--- config.mk ---
export PLATFORM = ihp-sg13g2
export DESIGN_NAME = accumulator_control_unit_flat
export DESIGN_NICKNAME = d
export VERILOG_FILES = /design/src/rtl/accumulator_control_unit_pkg.sv /design/src/rtl/accumulator_control_unit_if.sv /design/src/rtl/accumulator_control_unit_opcode_decode.sv /design/src/rtl/accumulator_control_unit.sv /design/src/flat_wrapper.sv
export SDC_FILE = /design/constraint.sdc
export NUM_CORES = 1
export LEC_CHECK = 0
export BUFFER_PORTS_ARGS = -buffer_cell sg13g2_buf_4
export CAP_MARGIN = 10
export CORE_AREA = 22 22 85 88
export DETAILED_ROUTE_END_ITERATION = 8
export DIE_AREA = 0 0 107 110
export GPL_ROUTABILITY_DRIVEN = 0
export SLEW_MARGIN = 20
export SYNTH_ARGS = -nofsm -noshare
export SYNTH_HDL_FRONTEND = slang
export SYNTH_SLANG_ARGS = --single-unit
--- constraint.sdc ---
create_clock -name clk -period 0.8 [get_ports clk]
set_input_delay 0.04 -clock clk [delete_from_list [all_inputs] [get_ports clk]]
set_output_delay 0.04 -clock clk [all_outputs]
set_load 0.02 [all_outputs]
--- src/rtl/accumulator_control_unit_pkg.sv ---
// Shared definitions for the accumulator CPU control path: opcodes, FSM states,
// mux-select encodings and the bundled control word.
package cpu_pkg;

  localparam logic [7:0] OP_NOP  = 8'h00;
  localparam logic [7:0] OP_LDAC = 8'h01;
  localparam logic [7:0] OP_STAC = 8'h02;
  localparam logic [7:0] OP_MVAC = 8'h03;
  localparam logic [7:0] OP_MOVR = 8'h04;
  localparam logic [7:0] OP_JUMP = 8'h05;
  localparam logic [7:0] OP_JMPZ = 8'h06;
  localparam logic [7:0] OP_JPNZ = 8'h07;
  localparam logic [7:0] OP_ADD  = 8'h08;
  localparam logic [7:0] OP_SUB  = 8'h09;
  localparam logic [7:0] OP_INAC = 8'h0A;
  localparam logic [7:0] OP_CLAC = 8'h0B;
  localparam logic [7:0] OP_AND  = 8'h0C;
  localparam logic [7:0] OP_OR   = 8'h0D;
  localparam logic [7:0] OP_XOR  = 8'h0E;
  localparam logic [7:0] OP_NOT  = 8'h0F;
  localparam logic [7:0] OP_HALT = 8'hFF;

  typedef enum logic [3:0] {
    FETCH  = 4'd0,
    DECODE = 4'd1,
    ADDR1  = 4'd2,
    ADDR2  = 4'd3,
    EXEC   = 4'd4,
    LOAD2  = 4'd5,
    HALT   = 4'd6
  } state_t;

  typedef enum logic [1:0] {
    JC_ALWAYS = 2'd0,
    JC_ZERO   = 2'd1,
    JC_NZERO  = 2'd2
  } jump_cond_t;

  localparam logic PCSEL_INC      = 1'b0;
  localparam logic PCSEL_ADDR     = 1'b1;
  localparam logic ADDRSEL_PC     = 1'b0;
  localparam logic ADDRSEL_OPND   = 1'b1;
  localparam logic ACSEL_ALU      = 1'b0;
  localparam logic ACSEL_DATA     = 1'b1;
  localparam logic ACSRC_R        = 1'b0;
  localparam logic ACSRC_DREG     = 1'b1;
  localparam logic ZSEL_ALU       = 1'b0;
  localparam logic ZSEL_ACW       = 1'b1;

  typedef struct packed {
    logic we_ac;
    logic we_r;
    logic we_mem;
    logic pc_en;
    logic ir_en;
    logic dr_en;
    logic msb_en;
    logic lsb_en;
    logic z_en;
    logic sel_pc;
    logic sel_zero;
    logic sel_addr;
    logic sel_alu_to_ac;
    logic sel_mem_or_r;
    logic instr_done;
    logic halted;
  } ctrl_t;

  function automatic logic jump_taken(input jump_cond_t cond, input logic ac_zero);
    logic taken;
    case (cond)
      JC_ALWAYS: taken = 1'b1;
      JC_ZERO:   taken = ac_zero;
      JC_NZERO:  taken = ~ac_zero;
      default:   taken = 1'b0;
    endcase
    return taken;
  endfunction

endpackage

--- src/rtl/accumulator_control_unit_if.sv ---
// Control/status bundle between the control unit (master) and the datapath (slave).
interface accumulator_control_unit_if #(parameter int STATE_W = 4);
  logic               run;
  logic [7:0]         instructionOut;
  logic               ACisZero;
  logic               writeEnableAC;
  logic               writeEnableR;
  logic               writeEnableMem;
  logic               PCEnable;
  logic               instructionRegisterEnable;
  logic               dataRegisterEnable;
  logic               MSBaddressEnable;
  logic               LSBaddressEnable;
  logic               zeroEnable;
  logic               muxSelectPC;
  logic               muxSelectZero;
  logic               muxSelectAddress;
  logic               muxSelectALUtoAC;
  logic               muxSelectMEM_or_R_toAC;
  logic               instrDone;
  logic               halted;
  logic [STATE_W-1:0] stateOut;

  modport master (
    input  run, instructionOut, ACisZero,
    output writeEnableAC, writeEnableR, writeEnableMem, PCEnable,
           instructionRegisterEnable, dataRegisterEnable, MSBaddressEnable,
           LSBaddressEnable, zeroEnable, muxSelectPC, muxSelectZero,
           muxSelectAddress, muxSelectALUtoAC, muxSelectMEM_or_R_toAC,
           instrDone, halted, stateOut
  );

  modport slave (
    output run, instructionOut, ACisZero,
    input  writeEnableAC, writeEnableR, writeEnableMem, PCEnable,
           instructionRegisterEnable, dataRegisterEnable, MSBaddressEnable,
           LSBaddressEnable, zeroEnable, muxSelectPC, muxSelectZero,
           muxSelectAddress, muxSelectALUtoAC, muxSelectMEM_or_R_toAC,
           instrDone, halted, stateOut
  );
endinterface

--- src/rtl/accumulator_control_unit_opcode_decode.sv ---
// Maps a latched opcode to instruction class flags; unknown opcodes fall out as NOP.
module opcode_decode
  import cpu_pkg::*;
#(
  parameter logic [7:0] HALT_OP = OP_HALT
) (
  input  logic [7:0] opcode_i,
  output logic       needs_addr_o,
  output logic       is_load_o,
  output logic       is_store_o,
  output logic       is_jump_o,
  output jump_cond_t jump_cond_o,
  output logic       is_alu_o,
  output logic       is_mvac_o,
  output logic       is_movr_o,
  output logic       is_halt_o
);

  // HALT_OP is checked first so it wins even if placed inside the defined range
  always_comb begin
    needs_addr_o = 1'b0;
    is_load_o    = 1'b0;
    is_store_o   = 1'b0;
    is_jump_o    = 1'b0;
    jump_cond_o  = JC_ALWAYS;
    is_alu_o     = 1'b0;
    is_mvac_o    = 1'b0;
    is_movr_o    = 1'b0;
    is_halt_o    = 1'b0;
    if (opcode_i == HALT_OP) begin
      is_halt_o = 1'b1;
    end else begin
      case (opcode_i)
        OP_LDAC: begin needs_addr_o = 1'b1; is_load_o  = 1'b1; end
        OP_STAC: begin needs_addr_o = 1'b1; is_store_o = 1'b1; end
        OP_MVAC: is_mvac_o = 1'b1;
        OP_MOVR: is_movr_o = 1'b1;
        OP_JUMP: begin needs_addr_o = 1'b1; is_jump_o = 1'b1; end
        OP_JMPZ: begin needs_addr_o = 1'b1; is_jump_o = 1'b1; jump_cond_o = JC_ZERO;  end
        OP_JPNZ: begin needs_addr_o = 1'b1; is_jump_o = 1'b1; jump_cond_o = JC_NZERO; end
        OP_ADD, OP_SUB, OP_INAC, OP_CLAC,
        OP_AND, OP_OR, OP_XOR, OP_NOT: is_alu_o = 1'b1;
        default: ;
      endcase
    end
  end

endmodule

--- src/rtl/accumulator_control_unit.sv ---
// Moore-style sequencer for the 8-bit accumulator datapath: FETCH, DECODE,
// operand-address fetch, EXEC and the second LDAC cycle, plus a sticky HALT.
module accumulator_control_unit
  import cpu_pkg::*;
#(
  parameter logic [7:0] HALT_OP = 8'hFF,
  parameter int         STATE_W = 4
) (
  input  logic                        clk,
  input  logic                        reset,
  accumulator_control_unit_if.master  bus
);

  state_t     state_q, state_d;
  ctrl_t      ctrl_s, ctrl_out_s;
  logic       needs_addr_s, is_load_s, is_store_s, is_jump_s;
  logic       is_alu_s, is_mvac_s, is_movr_s, is_halt_s;
  jump_cond_t jump_cond_s;

  opcode_decode #(.HALT_OP(HALT_OP)) u_decode (
    .opcode_i     (bus.instructionOut),
    .needs_addr_o (needs_addr_s),
    .is_load_o    (is_load_s),
    .is_store_o   (is_store_s),
    .is_jump_o    (is_jump_s),
    .jump_cond_o  (jump_cond_s),
    .is_alu_o     (is_alu_s),
    .is_mvac_o    (is_mvac_s),
    .is_movr_o    (is_movr_s),
    .is_halt_o    (is_halt_s)
  );

  // State register
  always_ff @(posedge clk or negedge reset) begin
    if (!reset) state_q <= FETCH;
    else        state_q <= state_d;
  end

  // Next-state and control-word decode
  always_comb begin
    ctrl_s  = '0;
    state_d = state_q;
    case (state_q)
      FETCH: begin
        if (bus.run) begin
          ctrl_s.ir_en = 1'b1;
          ctrl_s.pc_en = 1'b1;
          state_d      = DECODE;
        end else begin
          state_d = FETCH;
        end
      end
      DECODE: begin
        if (is_halt_s)         state_d = HALT;
        else if (needs_addr_s) state_d = ADDR1;
        else                   state_d = EXEC;
      end
      ADDR1: begin
        ctrl_s.msb_en = 1'b1;
        ctrl_s.pc_en  = 1'b1;
        state_d       = ADDR2;
      end
      ADDR2: begin
        ctrl_s.lsb_en = 1'b1;
        ctrl_s.pc_en  = 1'b1;
        state_d       = EXEC;
      end
      EXEC: begin
        ctrl_s.instr_done = 1'b1;
        state_d           = FETCH;
        if (is_load_s) begin
          // Data register captures memory now; AC is written in LOAD2
          ctrl_s.sel_addr   = ADDRSEL_OPND;
          ctrl_s.dr_en      = 1'b1;
          ctrl_s.instr_done = 1'b0;
          state_d           = LOAD2;
        end else if (is_store_s) begin
          ctrl_s.sel_addr = ADDRSEL_OPND;
          ctrl_s.we_mem   = 1'b1;
        end else if (is_jump_s) begin
          if (jump_taken(jump_cond_s, bus.ACisZero)) begin
            ctrl_s.sel_pc = PCSEL_ADDR;
            ctrl_s.pc_en  = 1'b1;
          end else begin
            ctrl_s.sel_pc = PCSEL_INC;
          end
        end else if (is_alu_s) begin
          ctrl_s.we_ac    = 1'b1;
          ctrl_s.z_en     = 1'b1;
          ctrl_s.sel_zero = ZSEL_ALU;
        end else if (is_mvac_s) begin
          ctrl_s.we_r = 1'b1;
        end else if (is_movr_s) begin
          ctrl_s.sel_alu_to_ac = ACSEL_DATA;
          ctrl_s.sel_mem_or_r  = ACSRC_R;
          ctrl_s.we_ac         = 1'b1;
        end else begin
          ctrl_s.we_ac = 1'b0;
        end
      end
      LOAD2: begin
        ctrl_s.sel_alu_to_ac = ACSEL_DATA;
        ctrl_s.sel_mem_or_r  = ACSRC_DREG;
        ctrl_s.we_ac         = 1'b1;
        ctrl_s.instr_done    = 1'b1;
        state_d              = FETCH;
      end
      HALT: begin
        ctrl_s.halted = 1'b1;
        state_d       = HALT;
      end
      default: state_d = FETCH;
    endcase
  end

  // Force every output low while reset is held, independent of run
  always_comb begin
    if (!reset) ctrl_out_s = '0;
    else        ctrl_out_s = ctrl_s;
  end

  assign bus.writeEnableAC             = ctrl_out_s.we_ac;
  assign bus.writeEnableR              = ctrl_out_s.we_r;
  assign bus.writeEnableMem            = ctrl_out_s.we_mem;
  assign bus.PCEnable                  = ctrl_out_s.pc_en;
  assign bus.instructionRegisterEnable = ctrl_out_s.ir_en;
  assign bus.dataRegisterEnable        = ctrl_out_s.dr_en;
  assign bus.MSBaddressEnable          = ctrl_out_s.msb_en;
  assign bus.LSBaddressEnable          = ctrl_out_s.lsb_en;
  assign bus.zeroEnable                = ctrl_out_s.z_en;
  assign bus.muxSelectPC               = ctrl_out_s.sel_pc;
  assign bus.muxSelectZero             = ctrl_out_s.sel_zero;
  assign bus.muxSelectAddress          = ctrl_out_s.sel_addr;
  assign bus.muxSelectALUtoAC          = ctrl_out_s.sel_alu_to_ac;
  assign bus.muxSelectMEM_or_R_toAC    = ctrl_out_s.sel_mem_or_r;
  assign bus.instrDone                 = ctrl_out_s.instr_done;
  assign bus.halted                    = ctrl_out_s.halted;
  assign bus.stateOut                  = STATE_W'(state_q);

endmodule

--- src/flat_wrapper.sv ---
// flat-port wrapper written by rule: the top's interface ports become plain ports
module accumulator_control_unit_flat import cpu_pkg::*;
#(
  parameter logic [7:0] HALT_OP = 8'hFF,
  parameter int         STATE_W = 4
)
  (clk, reset, bus_run, bus_instructionOut, bus_ACisZero, bus_writeEnableAC, bus_writeEnableR, bus_writeEnableMem, bus_PCEnable, bus_instructionRegisterEnable, bus_dataRegisterEnable, bus_MSBaddressEnable, bus_LSBaddressEnable, bus_zeroEnable, bus_muxSelectPC, bus_muxSelectZero, bus_muxSelectAddress, bus_muxSelectALUtoAC, bus_muxSelectMEM_or_R_toAC, bus_instrDone, bus_halted, bus_stateOut);
  accumulator_control_unit_if #(.STATE_W(STATE_W)) bus_i ();
  input  logic clk;
  input  logic reset;
  input wire logic [$bits(bus_i.run)-1:0] bus_run;
  input wire logic [$bits(bus_i.instructionOut)-1:0] bus_instructionOut;
  input wire logic [$bits(bus_i.ACisZero)-1:0] bus_ACisZero;
  output wire logic [$bits(bus_i.writeEnableAC)-1:0] bus_writeEnableAC;
  output wire logic [$bits(bus_i.writeEnableR)-1:0] bus_writeEnableR;
  output wire logic [$bits(bus_i.writeEnableMem)-1:0] bus_writeEnableMem;
  output wire logic [$bits(bus_i.PCEnable)-1:0] bus_PCEnable;
  output wire logic [$bits(bus_i.instructionRegisterEnable)-1:0] bus_instructionRegisterEnable;
  output wire logic [$bits(bus_i.dataRegisterEnable)-1:0] bus_dataRegisterEnable;
  output wire logic [$bits(bus_i.MSBaddressEnable)-1:0] bus_MSBaddressEnable;
  output wire logic [$bits(bus_i.LSBaddressEnable)-1:0] bus_LSBaddressEnable;
  output wire logic [$bits(bus_i.zeroEnable)-1:0] bus_zeroEnable;
  output wire logic [$bits(bus_i.muxSelectPC)-1:0] bus_muxSelectPC;
  output wire logic [$bits(bus_i.muxSelectZero)-1:0] bus_muxSelectZero;
  output wire logic [$bits(bus_i.muxSelectAddress)-1:0] bus_muxSelectAddress;
  output wire logic [$bits(bus_i.muxSelectALUtoAC)-1:0] bus_muxSelectALUtoAC;
  output wire logic [$bits(bus_i.muxSelectMEM_or_R_toAC)-1:0] bus_muxSelectMEM_or_R_toAC;
  output wire logic [$bits(bus_i.instrDone)-1:0] bus_instrDone;
  output wire logic [$bits(bus_i.halted)-1:0] bus_halted;
  output wire logic [$bits(bus_i.stateOut)-1:0] bus_stateOut;
  assign bus_i.run = bus_run;
  assign bus_i.instructionOut = bus_instructionOut;
  assign bus_i.ACisZero = bus_ACisZero;
  assign bus_writeEnableAC = bus_i.writeEnableAC;
  assign bus_writeEnableR = bus_i.writeEnableR;
  assign bus_writeEnableMem = bus_i.writeEnableMem;
  assign bus_PCEnable = bus_i.PCEnable;
  assign bus_instructionRegisterEnable = bus_i.instructionRegisterEnable;
  assign bus_dataRegisterEnable = bus_i.dataRegisterEnable;
  assign bus_MSBaddressEnable = bus_i.MSBaddressEnable;
  assign bus_LSBaddressEnable = bus_i.LSBaddressEnable;
  assign bus_zeroEnable = bus_i.zeroEnable;
  assign bus_muxSelectPC = bus_i.muxSelectPC;
  assign bus_muxSelectZero = bus_i.muxSelectZero;
  assign bus_muxSelectAddress = bus_i.muxSelectAddress;
  assign bus_muxSelectALUtoAC = bus_i.muxSelectALUtoAC;
  assign bus_muxSelectMEM_or_R_toAC = bus_i.muxSelectMEM_or_R_toAC;
  assign bus_instrDone = bus_i.instrDone;
  assign bus_halted = bus_i.halted;
  assign bus_stateOut = bus_i.stateOut;
  accumulator_control_unit #(.HALT_OP(HALT_OP), .STATE_W(STATE_W)) u_core (.clk(clk), .reset(reset), .bus(bus_i));
endmodule
## Word-level counts from Yosys, hierarchy flattened

Index checks and enable logic that the tools add are counted.

| word-level totals | value |
|---|---|
| register bits after elaboration | 4 |
| bits of input ports | 12 |
| output and inout port bits | 20 |
| logic and storage cells | 96 |

| operators by class | value |
|---|---|
| eq/ne operators | 24 |
| mux-type cells | 64 |
| bitwise gates (word level) | 1 |
| reductions and logical operators | 6 |

Operators with widths:

| kind | count |
|---|---|
| equality test 8 x 4 -> 1 bit, second input constant | 8 |
| two-way mux 1 bit | 39 |
| equality test 8 x 3 -> 1 bit, second input constant | 4 |
| case mux 4 bit (6 select lines) | 1 |
| two-way mux 2 bit | 11 |
| equality test 8 x 2 -> 1 bit, second input constant | 2 |
| two-way mux 16 bit | 1 |
| two-way mux 3 bit | 5 |
| equality test 4 x 3 -> 1 bit, second input constant | 3 |
| equality test 4 x 2 -> 1 bit, second input constant | 2 |
| equality test 8 x 1 -> 1 bit, second input constant | 1 |
| equality test 8 bit, second input constant | 1 |
| two-way mux 4 bit | 2 |
| OR reduction 8 bit | 1 |
| case mux 1 bit (3 select lines) | 2 |
| case mux 3 bit (2 select lines) | 1 |
| OR reduction 5 bit | 1 |
| equality test 4 x 1 -> 1 bit, second input constant | 1 |
| zero test 4 bit | 1 |
| case mux 2 bit (2 select lines) | 1 |
| OR reduction 3 bit | 1 |
| equality test 2 x 1 -> 1 bit, second input constant | 1 |
| equality test 2 bit, second input constant | 1 |
| zero test 2 bit | 1 |
| 3 further kinds | 3 |

## Longest topological paths before layout

Gate-level depths: netlist (run 1).

| logic depth | value |
|---|---|
| word-level depth | 15 |
| mapped depth | 4 |
| mapped depth without buffers | 4 |

## By module

From an unflattened synthesis (run 1), not the netlist that was laid out.

| second synthesis, totals | value |
|---|---|
| cell total of the unflattened synthesis | 75 |
| area, all modules | 865.5 sq um |

By module, submodules not included:

| module | instances | cells an instance | area each (sq um) | seq. area each (sq um) |
|---|---|---|---|---|
| accumulator_control_unit | 1 | 53 | 595.1 | 147.0 |
| opcode_decode | 1 | 22 | 270.3 | 0.0 |

## Worst setup path after synthesis (run 1)

No wires, ideal clock.

| timing | value |
|---|---|
| kind | flip-flop to output port |
| start point | register u_core.state_q[1], in the netlist u_core.bus.stateOut[1] |
| end point | output port bus_PCEnable |
| arrival time | 1.057 ns |
| required time | 0.760 ns |
| setup slack | -0.297 ns |
| cell stages (with the launch flop) | 5 |
| path buffers | 0 |
| path through | dfrbpq_1 -> nand3b_1 -> nor4_2 -> and3_1 -> or2_1 |

| on the way | value |
|---|---|
| word-level cells in the longest chain between the ends | 4 |
| elaborated cells between the ends (all ways) | 7 |
| those cells by class | eq/ne: 3; mux: 2; reduce/logical: 2 |

Ends and longest elaborated chain:

| item | RTL line | source |
|---|---|---|
| start, declared | accumulator_control_unit.sv:14 | `state_t state_q, state_d;` |
| start signal, assigned | accumulator_control_unit.sv:36 | `else state_q <= state_d;` |
| equality test 4 x 2 -> 1 bit | accumulator_control_unit.sv:43 | `case (state_q)` |
| OR reduction 2 bit (no line) | - |  |
| case mux 1 bit (3 select lines) (*) | accumulator_control_unit.sv:43 |  |
| two-way mux 16 bit (*) | accumulator_control_unit.sv:118 | `if (!reset) ctrl_out_s = '0;` |
| end, declared | flat_wrapper.sv:17 | `output wire logic [$bits(bus_i.PCEnable)-1:0] bus_PCEnable;` |

Mark *: on every way between the ends. The rest lies on a longest branch, timed or not.

## Final worst setup path (run 1)

Same ends and word-level chain as after synthesis.

==> flow_metrics.py, run 1 <==
metrics = {
    "status": {
        "status": "finished with violations",
        "violations": "setup timing",
    },
    "timing": {
        "final-setup-viol-count": 15,
        "layout_min_cycle_time_ps": 1060,
        "fin_skew_ps": 4.73,
        "drv_fanout": 0,
        "fmaxAchievable_ghz": 0.946,
        "finalCritPeriodShare": 1.32,
        "setup_slack_ps": -257,
        "slew-limit-headroom": 0.923,
        "finalMaxSlewViolations": 0,
        "rsz0062_at_grt": "true",
        "finalHoldViolCount": 0,
        "worst_slew_pin_slew_ps": 192,
    },
    "die": {
        "die_y_um": 110,
        "std_cell_rows": 17,
        "initial_core_util": 0.172,
        "n_tap_cell": 0,
        "dieArea_mm2": 0.0118,
        "ioPinCount": 32,
        "die_x_um": 107,
        "core_area_mm2": 0.00404,
    },
    "worst_setup_path": {
        "critical_path_required_ps": 760,
        "reg2reg_depth": 5,
        "arrival_ps": 1020,
        "cp-end-kind": "output port",
        "worstPathMaxFanout": 4,
        "start_kind": "register",
        "crit_type": "reg -> out",
        "r2r_start": "u_core.bus.stateOut[2]",
        "rrSetupSlack_ps": 40,
        "rr_endpoint": "u_core.bus.stateOut[0]",
    },
    "placed_design": {
        "dp_hpwl_mm": 2.26,
        "dp.cells": 112,
        "post-place-ws_ps": -123,
        "port_buffers": 29,
    },
    "synthesis": {
        "muxShareOfSynthArea": 0,
        "synth_seq_cells": 3,
        "synth_cell_type_count": 20,
        "synth_top_area_cell": "dfrbpq_1",
        "yosys-top-cells-area": "dfrbpq_1 21%, nor2_1 8.3%, a21oi_1 7.8%",
        "synth-seq-area-share": 0.211,
        "synth_area_per_cell_um2": 11.1,
        "synth_comb_area_leader": "simple AND/OR/NAND/NOR gates",
        "ys.warnings.count": 1,
        "synth-compound-area-share": 0.143,
        "synth_simple_gate_area_frac": 0.531,
        "syn_inst": 63,
        "syn_area_um2": 697,
        "yosys.area.top_type_share": 0.211,
        "yosys_most_used_dff": "dfrbpq_1",
        "synth_common_cells": "8 x inv_1, 8 x nor2_1, 6 x a21oi_1",
        "synthXorXnorAreaFrac": 0.0208,
    },
    "detailed_routing": {
        "postRouteWirelength_mm": 2.68,
        "dr.pass1.iters": 4,
        "viasPerCell": 5.13,
        "metal3WireLength_mm": 1.32,
        "vias": 605,
        "drc": 0,
        "routedLengthmetal2_mm": 1.35,
        "metal4WireLength_um": 10,
        "drt_iter0_drc": 41,
        "avgRoutedWirePerCell_um": 22.7,
        "ant_nets": 0,
    },
    "grt": {
        "grt_pass1_vias": 637,
        "overflow": 0,
        "grt_max_degree": 9,
        "grt_pass1_wl_mm": 4.08,
        "antenna_found_initial": 0,
        "grt.total_usage": 0.0323,
    },
    "worst_hold_path": {
        "hp-class": "in -> reg",
        "min_to": "u_core.bus.stateOut[0]",
        "hold_path_startpoint": "bus_run",
        "hold_depth": 3,
    },
    "clock_network": {
        "clk_path_buf_depth": 2,
        "clk_pin_slew_ps": 30,
        "cts_hold_buf": 0,
        "cts_sinks": 3,
        "cts_tree": "done",
        "cts-root-buf": "buf_2",
        "clock_latency_ps": 140,
        "cts-buffers-inserted": 3,
        "cts_htree_levels": 1,
    },
    "power_and_ir_drop": {
        "peakVddDrop_mv": 2.59,
        "power.density_mw_per_mm2": 687,
        "internal_power_mw": 0.649,
        "p_comb_frac": 0.595,
        "p_seq_frac": 0.282,
        "pwr-share-clk": 0.124,
        "p_leak_nw": 171,
        "switchingPower_mw": 0.374,
        "swShare": 0.366,
    },
    "finish": {
        "drive_gt1_frac": 0.466,
        "multi_input_area_um2": 550,
        "fin_cells": 118,
        "area_growth_pct": 114,
        "largest_reg_flops": 3,
        "fill_cells": 275,
        "seqCellArea_um2": 151,
        "fin_nets": 131,
        "antenna_cells": 0,
    },
    "job": {
        "cap_violations": 0,
    },
}
==> cell families after synthesis <==
logic type      after synthesis
compound gates               11
buf+inv                      10
other cells                   1
flops                         3
simple gates                 37
xor+xnor                      1
==> worst max path at each step <==
stage          cells past startpoint  slack, ps                   end                    from
6_report                           5       -260          bus_PCEnable  u_core.bus.stateOut[1]
5_1_grt                            5       -330  bus_muxSelectAddress  u_core.bus.stateOut[1]
4_1_cts                            5       -260          bus_PCEnable  u_core.bus.stateOut[1]
3_5_place_dp                       6       -120          bus_PCEnable   bus_instructionOut[6]
3_3_place_gp                       5       -120          bus_PCEnable  u_core.bus.stateOut[1]
2_1_floorplan                      4       -230          bus_PCEnable  u_core.bus.stateOut[1]
==> placed cells by master, fill, tap and decap left out, types with 3 or more instances in the layout <==
| cell type | n |
|---|---|
| nor3_1 | 3 |
| nand2_1 | 3 |
| buf_1 | 17 |
| nand4_1 | 3 |
| buf_2 | 6 |
| nor4_2 | 5 |
| buf_4 | 26 |
| buf_8 | 5 |
| a21oi_1 | 5 |
| nor2_1 | 7 |
| inv_1 | 7 |
| o21ai_1 | 5 |
| or2_1 | 3 |
==> layer usage <==
metal,vias up,global-route usage,share of wire
Metal5,-,0,0
Metal4,0,0,0.0037
Metal3,8,0.0567,0.49
Metal2,267,0.0739,0.50
Metal1,330,-,-
==> layout make-up <==
| class | count | share of cell area |
|---|---|---|
| Timing Repair Buffer | 52 | 0.464 |
| Sequential cell | 3 | 0.101 |
| Tie cell | 2 | 0.00974 |
| Inverter | 8 | 0.0341 |
| Clock buffer | 3 | 0.0183 |
| Multi-Input combinational cell | 49 | 0.369 |
| Clock inverter | 1 | 0.00365 |
==> critical path: stages (launching register included) <==
cell,delay (ps)
dfrbpq_2,180
nand3b_1,150
nor4_2,200
and3_2,190
or2_1,90
buf_8,80
==> stage by stage <==
stage               power [mW]  area, um^2   util  setup TNS [ps]  hold WS (ps)
floorplan                0.498         726      -            -911           120
global placement         0.765        1290  0.319            -737           269
detailed placement       0.772        1290  0.319            -845           277
CTS                      0.940        1390  0.343           -2060           128
global route              1.09        1490  0.369           -3140           148
finish                    1.02        1490  0.369           -2210           136
==> power by group through the flow <==
stage | Sequential, mW | Clock [mW] | Combinational [mW]
2_1_floorplan | 0.332 | 0 | 0.167
3_3_place_gp | 0.289 | 0 | 0.476
3_5_place_dp | 0.291 | 0 | 0.481
4_1_cts | 0.289 | 0.131 | 0.521
5_1_grt | 0.292 | 0.137 | 0.657
6_report | 0.288 | 0.126 | 0.608
==> what timing repair did <==
action                                 4_1_cts  5_1_grt
pin swaps                                    2        2
resized for setup                           10       11
endpoints found under the hold margin        0        0
setup buffers                                1        1
setup endpoints to repair                   16       18
Power figures use the tool's default switching activity.
==> inputs of run 2 (changes only) <==
- REMOVE_ABC_BUFFERS: unset -> 1
==> run 2 against run 1 <==
- the run still ends with setup timing unresolved
- utilization decreased by 0.72 points
- total power increased by 0.73%
- sequential share of layout area grew 0.077 points
- final area shrank 1.9%
- worst hold slack lost 8.4 ps
- clock-buffer cell count did not move
- sequential power fell by 1%
==> flow_metrics.py, run 2 (synthesized netlist as in run 1, its figures left out) <==
metrics = {
    "detailed_routing": {
        "postRouteWirelength_mm": 2.67,
        "vias": 579,
        "viasPerCell": 4.91,
        "ant_nets": 0,
        "dr.pass1.iters": 4,
        "drc": 0,
        "avgRoutedWirePerCell_um": 22.6,
        "drt_iter0_drc": 41,
    },
    "timing": {
        "finalCritPeriodShare": 1.32,
        "rsz0062_at_grt": "true",
        "layout_min_cycle_time_ps": 1050,
        "finalMaxSlewViolations": 0,
        "finalHoldViolCount": 0,
        "finalSetupTns_ps": -2160,
        "fin_skew_ps": 0.204,
        "slew-limit-headroom": 0.924,
        "setup_slack_ps": -255,
        "final-setup-viol-count": 15,
        "fin_worst_hold_slack_ps": 128,
        "drv_fanout": 0,
        "fmaxAchievable_ghz": 0.948,
        "worst_slew_pin_slew_ps": 190,
    },
    "finish": {
        "final_common_cell": "buf_4",
        "fin_area_mm2": 0.00146,
        "largest_reg_flops": 3,
        "layout_common_cells": "24 x buf_4, 17 x buf_1, 7 x inv_1, 7 x buf_2, 7 x buf_8",
        "fin_nets": 131,
        "area_growth_pct": 110,
        "drive_gt1_frac": 0.441,
        "antenna_cells": 0,
        "fin_cells": 118,
    },
    "clock_network": {
        "cts-buffers-inserted": 3,
        "cts_sinks": 3,
        "cts_htree_levels": 1,
        "clk_path_buf_depth": 2,
        "cts_hold_buf": 0,
        "clock_latency_ps": 130,
        "cts-root-buf": "buf_2",
        "cts_tree": "done",
        "clk_pin_slew_ps": 30,
    },
    "worst_setup_path": {
        "cp-end-kind": "output port",
        "arrival_ps": 1010,
        "crit_type": "reg -> out",
        "rrSetupSlack_ps": 50,
        "worstPathMaxFanout": 4,
        "critical_path_required_ps": 760,
        "start_kind": "register",
    },
    "die": {
        "die_x_um": 107,
        "n_tap_cell": 0,
        "core_area_mm2": 0.00404,
        "std_cell_rows": 17,
        "dieArea_mm2": 0.0118,
        "initial_core_util": 0.172,
        "die_y_um": 110,
        "ioPinCount": 32,
    },
    "power_and_ir_drop": {
        "power.density_mw_per_mm2": 706,
        "peakVddDrop_mv": 3.18,
        "switchingPower_mw": 0.373,
        "pwr-share-clk": 0.120,
        "internal_power_mw": 0.658,
        "swShare": 0.362,
        "p_comb_frac": 0.604,
        "p_leak_nw": 168,
        "p_seq_frac": 0.276,
    },
    "grt": {
        "grt_pass1_wl_mm": 3.97,
        "grt_pass1_vias": 604,
        "metal3_usage": 0.0510,
        "antenna_found_initial": 0,
        "grt_util_metal4": 0,
        "grt.busiest_layer": "Metal2",
        "grt.total_usage": 0.0314,
        "grt_max_degree": 9,
        "use_metal2": 0.0772,
        "overflow": 0,
    },
    "placed_design": {
        "placed_area_mm2": 0.00125,
        "dp_hpwl_mm": 2.20,
        "post-place-ws_ps": -138,
        "dp.cells": 110,
        "port_buffers": 29,
    },
    "status": {
        "violations": "setup timing",
        "status": "finished with violations",
    },
    "worst_hold_path": {
        "hp-class": "in -> reg",
    },
    "job": {
        "cap_violations": 0,
    },
}
==> run 2: timing repair <==
action / 4_1_cts / 5_1_grt
pin swaps: 3 / 2
endpoints found under the setup margin: 15 / 17
setup buffers: 4 / 2
resized for setup: 17 / 7
==> run 2: power groups by stage <==
stage	clock, mW	combinational (mW)	sequential [mW]
after floorplan	0	0.163	0.327
after global placement	0	0.461	0.283
after detailed placement	0	0.469	0.281
after CTS	0.128	0.573	0.285
after global routing	0.135	0.671	0.288
final	0.124	0.623	0.284
==> run 2: stage by stage <==
stage | power [mW] | util
2_1_floorplan | 0.490 | -
4_1_cts | 0.985 | 0.348
5_1_grt | 1.09 | 0.361
3_5_place_dp | 0.750 | 0.309
3_3_place_gp | 0.744 | 0.309
6_report | 1.03 | 0.361
==> run 2: path summary, 6_finish.rpt <==
check | startpoint | to | cells past startpoint
hold / removal | bus_run | u_core.bus.stateOut[0] | 3
hold reg to reg | u_core.bus.stateOut[0] | u_core.bus.stateOut[0] | 3
setup reg to reg | u_core.bus.stateOut[2] | u_core.bus.stateOut[1] | 6
max in group asynchronous | reset | u_core.bus.stateOut[0] | 2
setup / recovery | u_core.bus.stateOut[1] | bus_PCEnable | 5
min in group asynchronous | reset | u_core.bus.stateOut[0] | 2
==> run 2: area by class of cell <==
cell class / count / area (um^2)
sequential: 3 / 149
clock buffer: 3 / 27.2
multi-input combinational: 49 / 544
clock inverter: 1 / 5.44
fill: 293 / 2580
tie: 2 / 14.5
inverter: 8 / 47.2
timing repair buffer: 52 / 673
==> run 2: per-layer routing <==
layer,routed length [um],vias up,part of all wire
Metal4,0,0,0
Metal5,0,-,0
Metal2,1440,249,0.54
Metal1,-,330,-
Metal3,1230,0,0.46
==> run 2: critical path, stage by stage (launching register included) <==
cell and delay (ps):
dfrbpq_1 170, nand3b_1 160, nor4_2 200, and3_1 170, or2_1 100, buf_8 80
